File: src/rtl/writeback_queue.sv
// Writeback queue: buffers register-file writeback requests in a circular FIFO
// and retires them one per cycle whenever the register-file write port is granted.
// Also reports whether a queried register still has an unretired write queued.
//
// Ports:
//   clk, rst_n              clock, asynchronous active-low reset
//   InValid/InReady         request handshake from the producer
//   InRegister/InData       destination register and data of the offered request
//   WbEnable                register-file write port granted this cycle
//   RegWrite                write strobe to the register file
//   WriteRegister/WriteData head entry (0/0 when empty)
//   QueryRegister1/2        registers being read by decode
//   Pending1/2              queried register has a queued write
//   Count                   number of valid entries
module writeback_queue #(
    parameter int DEPTH = 4
) (
    input  logic                     clk,
    input  logic                     rst_n,
    input  logic                     InValid,
    output logic                     InReady,
    input  logic [4:0]               InRegister,
    input  logic [31:0]              InData,
    input  logic                     WbEnable,
    output logic                     RegWrite,
    output logic [4:0]               WriteRegister,
    output logic [31:0]              WriteData,
    input  logic [4:0]               QueryRegister1,
    input  logic [4:0]               QueryRegister2,
    output logic                     Pending1,
    output logic                     Pending2,
    output logic [$clog2(DEPTH):0]   Count
);

    localparam int AW = $clog2(DEPTH);

    logic [AW-1:0]  rd_ptr;
    logic [AW-1:0]  wr_ptr;
    logic [AW:0]    count;
    logic [DEPTH-1:0] valid;
    logic [4:0]     reg_mem  [DEPTH];
    logic [31:0]    data_mem [DEPTH];

    logic push;
    logic pop;
    logic hit1;
    logic hit2;

    always_comb begin
        InReady  = (count < (AW+1)'(DEPTH));
        RegWrite = WbEnable && (count != '0);
        // Requests to register 0 complete the handshake but are never stored.
        push     = InValid && InReady && (InRegister != 5'd0);
        pop      = RegWrite;
        Count    = count;

        WriteRegister = 5'd0;
        WriteData     = 32'd0;
        if (count != '0) begin
            WriteRegister = reg_mem[rd_ptr];
            WriteData     = data_mem[rd_ptr];
        end

        hit1 = 1'b0;
        hit2 = 1'b0;
        for (int i = 0; i < DEPTH; i++) begin
            if (valid[i] && (reg_mem[i] == QueryRegister1)) hit1 = 1'b1;
            if (valid[i] && (reg_mem[i] == QueryRegister2)) hit2 = 1'b1;
        end
        Pending1 = hit1 && (QueryRegister1 != 5'd0);
        Pending2 = hit2 && (QueryRegister2 != 5'd0);
    end

    // Control state: pointers, occupancy and per-entry valid bits.
    always_ff @(posedge clk or negedge rst_n) begin
        if (!rst_n) begin
            rd_ptr <= '0;
            wr_ptr <= '0;
            count  <= '0;
            valid  <= '0;
        end else begin
            if (pop) begin
                rd_ptr        <= rd_ptr + AW'(1);
                valid[rd_ptr] <= 1'b0;
            end
            if (push) begin
                wr_ptr        <= wr_ptr + AW'(1);
                valid[wr_ptr] <= 1'b1;
            end
            case ({push, pop})
                2'b10:   count <= count + (AW+1)'(1);
                2'b01:   count <= count - (AW+1)'(1);
                default: count <= count;
            endcase
        end
    end

    // Entry payload needs no reset; the valid bits qualify it.
    always_ff @(posedge clk) begin
        if (push) begin
            reg_mem[wr_ptr]  <= InRegister;
            data_mem[wr_ptr] <= InData;
        end
    end

endmodule

File: config.mk
export PLATFORM = ihp-sg13g2
export DESIGN_NAME = writeback_queue
export DESIGN_NICKNAME = d
export VERILOG_FILES = /design/src/rtl/writeback_queue.sv
export SDC_FILE = /design/constraint.sdc
export NUM_CORES = 1
export LEC_CHECK = 0
export BUFFER_PORTS_ARGS = -buffer_cell sg13g2_buf_2
export CAP_MARGIN = 10
export CORE_UTILIZATION = 58
export DETAILED_ROUTE_END_ITERATION = 8
export GPL_TIMING_DRIVEN = 0
export PLACE_DENSITY_LB_ADDON = 0.05
export SYNTH_ARGS = -nofsm -noshare
export SYNTH_HDL_FRONTEND = slang
export SYNTH_SLANG_ARGS = --single-unit
File: constraint.sdc
create_clock -name clk -period 1.4 [get_ports clk]
set_clock_uncertainty 0.05 [all_clocks]
set_input_delay 0.21 -clock clk [delete_from_list [all_inputs] [get_ports clk]]
set_output_delay 0.21 -clock clk [all_outputs]
set_load 0.01 [all_outputs]
==> impl_metrics.yaml, run 1 <==
run_status:
  status: "finished with violations"
  violations: "max-fanout violations, negative setup slack"
detailed_routing:
  wl_metal2_um: 16300
  ant_nets: 0
  wl_metal4_um: 843
  via_count: 5288
  wl_um: 29100
  post_drt_wl_per_cell_um: 32.1
  wl_metal3_um: 12000
  route.detailed.drc: 0
  drt_iter0_markers: 296
  drt-pass1-iter-count: 4
  routed_via_density: 5.84
global_route:
  grt_antenna_before_repair: 0
  grt_pass1_vias: 5735
  grt_use_total: 0.104
  grt_max_degree: 17
  grt_pass1_wl_um: 42300
  grt_overflow: 0
cts:
  cts.clk_slew.worst_paths_ns: 0.03
  cts_tree: "done"
  htreeDepth: 5
  clock_latency_ns: 0.37
  root_buffer: "buf_8"
  cts_buffers: 49
  clock_sinks: 159
  clk_path_buf_depth: 3
critical_path:
  startpoint_type: "register"
  worstSetupPathType: "register to output port"
  rrSetupSlack_ns: -0.05
  arrival_ns: 1.26
  critPathMaxFanout: 4
  worstPathRequired_ns: 1.14
  end_kind: "output port"
pwr:
  ir_drop_mv: 12.3
  powerDensity_nw_per_um2: 1170
  leakage_nw: 454
  finalPower_w: 0.0230
cells_and_area:
  final_layout_size_suffix_gt1_frac: 0.276
  syn_to_final_growth_pct: 40.2
  layout_common_cells: "tiehi, dfrbpq_1, mux2_1"
  diodes: 0
  layout_commonest_cell: "tiehi"
  regArea_um2: 7830
  fin_cells: 906
  multi_input_area_um2: 5740
  nets: 958
  final_core_util: 0.841
  fillers: 676
timing:
  tns_ns: -3.22
  fin_crit_ns: 1.52
  drv_fanout: 1
  hold_slack_ns: 0.0180
  period_share: 1.08
  fin_ws_ns: -0.117
  max_freq_mhz: 659
  slew_viol_final: 0
  hold_violations: 0
  setup_viol: 58
  rsz0062_at_grt: "yes"
  relSlewSlack: 0.900
  tightest_slew_ns: 0.250
die:
  die_h_um: 191
  placementRows: 40
  tap_cells: 0
  core_region_area_um2: 23400
  io_pins: 95
  floorplan.initialDensity: 0.600
  die_area_um2: 36400
  fp.dieW_um: 191
logic_synthesis:
  synth.distinct_cells: 31
  synth-seq-cells: 159
  syn_area_um2: 14100
  seq_area_frac_synth: 0.554
  ys_warn_count: 1
  syn_inst: 532
  syn_area_per_cell_um2: 26.4
  synth_area_leader_cell: "dfrbpq_1"
  synth.area.top_cells: "dfrbpq_1, mux2_1, mux4_1"
  synth_top_area_frac: 0.554
placement:
  io_buffers: 84
  routabilityCongestion: 0.496
  dpl.cell_count: 793
  dp_hpwl_um: 19400
run:
  max-cap-violations: 0
hold_path:
  hp-class: "input pin to register"
==> final timing paths <==
path                                   endpoint             from  depth (start not counted)
worst max-delay path                   Pending1    reg_mem[2][3]                          5
worst min-delay path            data_mem[0][12]       InData[12]                          2
worst max register to register  data_mem[0][18]         Count[2]                         12
worst min register to register  data_mem[0][23]  data_mem[0][23]                          1
max in group asynchronous             wr_ptr[0]            rst_n                          3
min in group asynchronous              valid[0]            rst_n                          2
==> cells in the mapped netlist, drive strengths merged <==
cell and n:
nand2 2, buf 42, xor2 34, mux4 37, nand2b 3, or3 2, o21ai 6, nor2b 2
mux2 149, a22oi 6, dfrbpq 159, or4 1, xnor2 11, tiehi 1, or2 1, nor4 10
nand3 1, and2 43, a21oi 1, nor3 5, a21o 2, nor2 3, nand3b 1, inv 10
==> what timing repair did <==
| item | 4_1_cts | 5_1_grt |
|---|---|---|
| endpoints found under the hold margin | 65 | 14 |
| resized for setup | 147 | 31 |
| pin swaps | 13 | 10 |
| setup endpoints to repair | 174 | 132 |
| setup buffers | 25 | 7 |
| hold buffers | 28 | 7 |
==> metal layers <==
metal / share of wire / global-route usage / vias to the layer above
Metal2: 0.56 / 0.272 / 2479
Metal3: 0.41 / 0.156 / 125
Metal1: - / - / 2684
Metal4: 0.029 / 0 / 0
Metal5: 0 / 0 / -
==> area by class of cell <==
type | instances | share of cell area
Timing Repair Buffer | 180 | 0.138
Tie cell | 148 | 0.0545
Buffer | 39 | 0.0404
Clock inverter | 1 | 0.000276
Sequential cell | 159 | 0.397
Clock buffer | 49 | 0.0763
Multi-Input combinational cell | 320 | 0.291
Inverter | 10 | 0.00285
==> worst max-delay path, stage by stage, from the launching register on <==
cell,delay [ns]
dfrbpq_2,0.21
xor2_1,0.12
nor4_2,0.17
a22oi_1,0.12
a22oi_1,0.14
buf_2,0.12
==> where the power goes <==
group          switching [W]  internal (W)
combinational        0.00275       0.00501
sequential           0.00101       0.00928
clock                0.00154       0.00339
==> state kept, by name (all words and copies together) (netlist names) <==
name	cells
wr_ptr	2
rd_ptr	2
reg_mem	20
Count	3
valid	4
data_mem	128
==> logic make-up after synthesis <==
| logic type | after synthesis | share of synthesized area |
|---|---|---|
| AOI/OAI and AO/OA | 15 | 0.0109 |
| xor gates and xnor gates | 45 | 0.0464 |
| buffers and inverters | 52 | 0.0436 |
| DFF | 159 | 0.554 |
| muxes | 186 | 0.294 |
| other | 1 | 0.000516 |
| and+or+nand+nor | 74 | 0.0511 |
==> stage by stage <==
step	instance area, um^2	setup slack, ns
finish	19700	-0.117
global route	19700	-0.188
CTS	19300	-0.122
detailed placement	16100	-1.03
global placement	15900	-0.114
floorplan	15100	0.114
(Power assumes the default switching activity.)
==> run 2: changes to the inputs <==
--- a/config.mk
+++ b/config.mk
@@ -10,7 +10,9 @@
 export CORE_UTILIZATION = 58
 export DETAILED_ROUTE_END_ITERATION = 8
 export GPL_TIMING_DRIVEN = 0
+export MAX_ROUTING_LAYER = Metal4
 export PLACE_DENSITY_LB_ADDON = 0.05
+export SETUP_SLACK_MARGIN = 0.3
 export SYNTH_ARGS = -nofsm -noshare
 export SYNTH_HDL_FRONTEND = slang
 export SYNTH_SLANG_ARGS = --single-unit
==> impl_metrics.yaml, run 2 (synthesis results as in run 1) <==
timing:
  relSlewSlack: 0.895
  hold_slack_ns: 0.109
  tns_ns: -19.64
  hold_violations: 0
  slew_viol_final: 0
  setup_viol: 190
  rsz0062_at_grt: "yes"
  tightest_slew_ns: 0.264
  period_share: 1.14
  fin_crit_ns: 1.59
  max_freq_mhz: 629
  fin_ws_ns: -0.191
  drv_fanout: 1
die:
  placementRows: 40
  floorplan.initialDensity: 0.600
  fp.dieW_um: 191
  die_h_um: 191
  core_region_area_um2: 23400
  die_area_um2: 36400
  io_pins: 95
  tap_cells: 0
cts:
  cts.clk_slew.worst_paths_ns: 0.03
  clock_latency_ns: 0.37
  cts_buffers: 49
  clk_path_buf_depth: 3
  root_buffer: "buf_8"
  clock_sinks: 159
  cts_tree: "done"
  htreeDepth: 5
detailed_routing:
  wl_metal4_um: 1900
  wl_metal3_um: 15200
  wl_um: 39200
  route.detailed.drc: 0
  routed_via_density: 6.46
  drt-pass1-iter-count: 4
  ant_nets: 0
  via_count: 6210
  post_drt_wl_per_cell_um: 40.8
  wl_metal2_um: 22200
  drt_iter0_markers: 488
placement:
  dpl_worst_slack_ns: -1.05
  io_buffers: 84
  routabilityCongestion: 0.612
  dp_hpwl_um: 18800
critical_path:
  r2r_cells: 13
  arrival_ns: 1.79
  critPathMaxFanout: 4
  startpoint_type: "register"
  crit_chain: "buf_8 -> nor2b_2 -> o21ai_1 -> buf_8 -> buf_16 -> nand3b_1 -> buf_4 -> buf_16 -> buf_16 -> buf_16 -> buf_8 -> buf_8 -> mux2_1"
  worst-path-buf-inv: 9
  cp_top_family: "buffers and inverters"
  crit_slowest_cell: "dfrbpq_2"
  timing.rr.end: "data_mem[0][31]"
  end_kind: "register"
  worstSetupPathType: "register to register"
  rrSetupSlack_ns: -0.19
  critical_path.max_stage_delay_ns: 0.20
  worstReg2RegStart: "Count[2]"
  worstPathRequired_ns: 1.59
hold_path:
  hp-class: "input pin to register"
  hp-start: "WbEnable"
  min_to: "Count[2]"
  min_path_cells: 3
global_route:
  grt_antenna_before_repair: 0
  grt_overflow: 0
  grt_pass1_vias: 6226
  grt_pass1_wl_um: 49900
  grt_max_degree: 17
  grt_use_total: 0.171
cells_and_area:
  nets: 1013
  final_layout_size_suffix_gt1_frac: 0.313
  final_core_util: 0.931
  syn_to_final_growth_pct: 55.0
  diodes: 0
  fillers: 400
  layout_common_cells: "tiehi, dfrbpq_1, mux2_1"
  largest_reg_flops: 128
  largestRegisters: "data_mem (128), reg_mem (20), valid (4)"
  regMostFlops: "data_mem"
  layout_commonest_cell: "tiehi"
pwr:
  powerDensity_nw_per_um2: 1140
  leakage_nw: 413
  finalPower_w: 0.0249
  ir_drop_mv: 11.6
run:
  max-cap-violations: 0
run_status:
  status: "finished with violations"
  violations: "max-fanout violations, negative setup slack"
==> run 2: cell count changes in the layout (fill, tap and decap cells not counted), sizes merged <==
cell / delta
buf: +50
dlygate4sd3: +5
==> run 2: cell type report <==
cell class                      count  area (um^2)  area share
Buffer                             42         1080      0.0497
Clock inverter                      1         5.44    0.000250
Clock buffer                       49         1500      0.0690
Timing Repair Buffer              232         4490       0.206
Sequential cell                   159         7830       0.359
Multi-Input combinational cell    320         5760       0.264
Inverter                           10         70.8     0.00324
Tie cell                          148         1070      0.0492
==> run 2: timing repair <==
item                       in CTS  in global routing
gates resized for setup       222                 63
pin swaps                      36                 14
hold buffers                   29                 11
hold endpoints to repair       64                 30
setup endpoints to repair     195                198
setup buffers                  47                 31
cloned                          0                  0
==> run 2: worst register-to-register path: cells and delay by family, from the launching register on <==
| kind | cells | stage delay (ns) |
|---|---|---|
| DFF | 1 | 0.20 |
| and+or+nand+nor | 2 | 0.16 |
| AOI/OAI and AO/OA | 1 | 0.12 |
| muxes | 1 | 0.16 |
| buffers and inverters | 9 | 0.78 |
==> run 2: worst max-delay path by stage <==
stage | startpoint | endpoint | slack, ns | cells past startpoint
2_1_floorplan | InRegister[3] | data_mem[0][18] | 0.11 | 8
3_3_place_gp | InRegister[3] | data_mem[0][24] | -0.15 | 9
3_5_place_dp | InRegister[3] | data_mem[0][30] | -1.05 | 12
4_1_cts | rd_ptr[0] | WriteData[6] | -0.10 | 6
5_1_grt | Count[2] | reg_mem[1][3] | -0.25 | 13
6_report | Count[2] | data_mem[0][31] | -0.19 | 13
==> run 2: where the power goes <==
part	total, W	switching, W	internal [W]
clock	0.00504	0.00165	0.00339
sequential	0.0104	0.00114	0.00928
combinational	0.00942	0.00351	0.00592
==> run 2: layer usage <==
metal,track usage,vias to the layer above,share of wire
Metal5,-,-,0
Metal4,0.00429,0,0.048
Metal3,0.172,245,0.39
Metal2,0.336,3170,0.56
Metal1,-,2795,-
==> run 2: stage by stage <==
step	std cells	area, um^2
finish	961	21800
global route	961	21800
CTS	919	20700
detailed placement	793	16300
global placement	763	16100
floorplan	679	15300
==> run 3: changes to the inputs <==
--- a/config.mk
+++ b/config.mk
@@ -5,10 +5,11 @@
 export SDC_FILE = /design/constraint.sdc
 export NUM_CORES = 1
 export LEC_CHECK = 0
-export BUFFER_PORTS_ARGS = -buffer_cell sg13g2_buf_2
 export CAP_MARGIN = 10
-export CORE_UTILIZATION = 58
+export CORE_UTILIZATION = 60
+export CTS_BUF_LIST = sg13g2_buf_4
 export DETAILED_ROUTE_END_ITERATION = 8
+export DONT_BUFFER_PORTS = 1
 export GPL_TIMING_DRIVEN = 0
 export MAX_ROUTING_LAYER = Metal4
 export PLACE_DENSITY_LB_ADDON = 0.05
==> impl_metrics.yaml, run 3 (synthesis results as in run 1) <==
detailed_routing:
  route.detailed.drc: 0
  wl_um: 27400
  ant_nets: 0
  post_drt_wl_per_cell_um: 32.5
  drt-pass1-iter-count: 4
  routed_via_density: 5.88
  drt_iter0_markers: 221
  via_count: 4959
cts:
  cts.clk_slew.worst_paths_ns: 0.04
  clk_path_buf_depth: 3
  cts_tree: "done"
  clock_sinks: 159
  clock_latency_ns: 0.40
  cts_buffers: 49
  root_buffer: "buf_4"
  htreeDepth: 5
cells_and_area:
  layout_common_cells: "tiehi, dfrbpq_1, mux2_1"
  layout_commonest_cell: "tiehi"
  diodes: 0
  syn_to_final_growth_pct: 36.3
  largest_reg_flops: 128
  regArea_um2: 7820
  largestRegisters: "data_mem (128), reg_mem (20), valid (4)"
  final_layout_size_suffix_gt1_frac: 0.261
  fin_cells: 843
  regMostFlops: "data_mem"
  final_core_util: 0.831
  multi_input_area_um2: 5810
  nets: 895
  fillers: 714
critical_path:
  end_kind: "output port"
  startpoint_type: "register"
  worstSetupPathType: "register to output port"
  r2r_cells: 12
  arrival_ns: 1.28
  critPathMaxFanout: 5
  worstPathRequired_ns: 1.14
  rrSetupSlack_ns: -0.08
die:
  tap_cells: 0
  fp.dieW_um: 188
  core_region_area_um2: 23100
  placementRows: 40
  io_pins: 95
  floorplan.initialDensity: 0.610
  die_area_um2: 35400
  die_h_um: 188
pwr:
  ir_drop_mv: 20.6
  powerDensity_nw_per_um2: 1050
  leakage_nw: 449
hold_path:
  hp-class: "input pin to register"
  min_path_cells: 4
timing:
  slew_viol_final: 0
  period_share: 1.10
  hold_slack_ns: 0.0328
  setup_viol: 107
  rsz0062_at_grt: "yes"
  max_freq_mhz: 650
  tightest_slew_ns: 0.257
  relSlewSlack: 0.897
  fin_ws_ns: -0.139
  hold_violations: 0
  drv_fanout: 1
  fin_crit_ns: 1.54
global_route:
  grt_overflow: 0
  grt_pass1_wl_um: 42300
  grt_use_total: 0.146
  grt_pass1_vias: 5625
  grt_antenna_before_repair: 0
  grt_max_degree: 17
run:
  max-cap-violations: 0
placement:
  routabilityCongestion: 0.613
  dp_hpwl_um: 18700
  io_buffers: 0
  dpl_worst_slack_ns: -0.999
  dpl.cell_count: 708
run_status:
  violations: "max-fanout violations, negative setup slack"
  status: "finished with violations"
## run 3: cell count changes in the layout (fill, tap and decap cells not counted), sizes merged
cell,before,now
buf,283,166
dlygate4sd3,40,39
## run 3: critical path: stages, from the launching register on
cell and delay, ns:
dfrbpq_2 0.23, or3_1 0.21, buf_8 0.11, buf_1 0.09, buf_8 0.08, buf_8 0.07, and2_2 0.10
## run 3: metrics by stage
stage	instance area, um^2	TNS (ns)	total power [W]
2_1_floorplan	15300	0	0.0146
3_3_place_gp	15300	-3.54	0.0156
3_5_place_dp	15500	-79.85	0.0159
4_1_cts	19000	-9.03	0.0201
5_1_grt	19200	-22.96	0.0211
6_report	19200	-5.52	0.0202
## run 3: per-layer routing
layer,wire [um],vias to the layer above,global-route usage
Metal4,650,0,0.00553
Metal1,-,2554,-
Metal2,15200,2320,0.275
Metal3,11500,85,0.156
Metal5,0,-,-
## run 3: final cells by class
type / instances / area share
multi-input cells: 320 / 0.303
inverters: 10 / 0.00303
flip-flops and latches: 159 / 0.408
repair buffers: 114 / 0.139
plain buffers: 42 / 0.0542
tie cells: 148 / 0.0560
clock buffers: 49 / 0.0371
clock inverters: 1 / 0.000284
## run 3: worst paths after layout
path,start,end
max in group asynchronous,rst_n,wr_ptr[1]
max reg2reg,Count[2],data_mem[1][31]
min,WbEnable,Count[2]
max,Count[2],WriteData[2]
min in group asynchronous,rst_n,Count[2]
min reg2reg,data_mem[1][7],data_mem[1][7]
## run 3: timing repair
item                                    4_1_cts  5_1_grt
resized for setup                           229       20
hold buffers                                 39        0
setup buffers                                38        7
endpoints found under the hold margin       162        0
endpoints found under the setup margin      197      198
pin swaps                                    12        9
## run 3: power breakdown
| part | switching, W | internal [W] | total (W) |
|---|---|---|---|
| clock | 0.00115 | 0.00128 | 0.00243 |
| sequential | 0.000952 | 0.00925 | 0.0102 |
| combinational | 0.00261 | 0.00497 | 0.00758 |
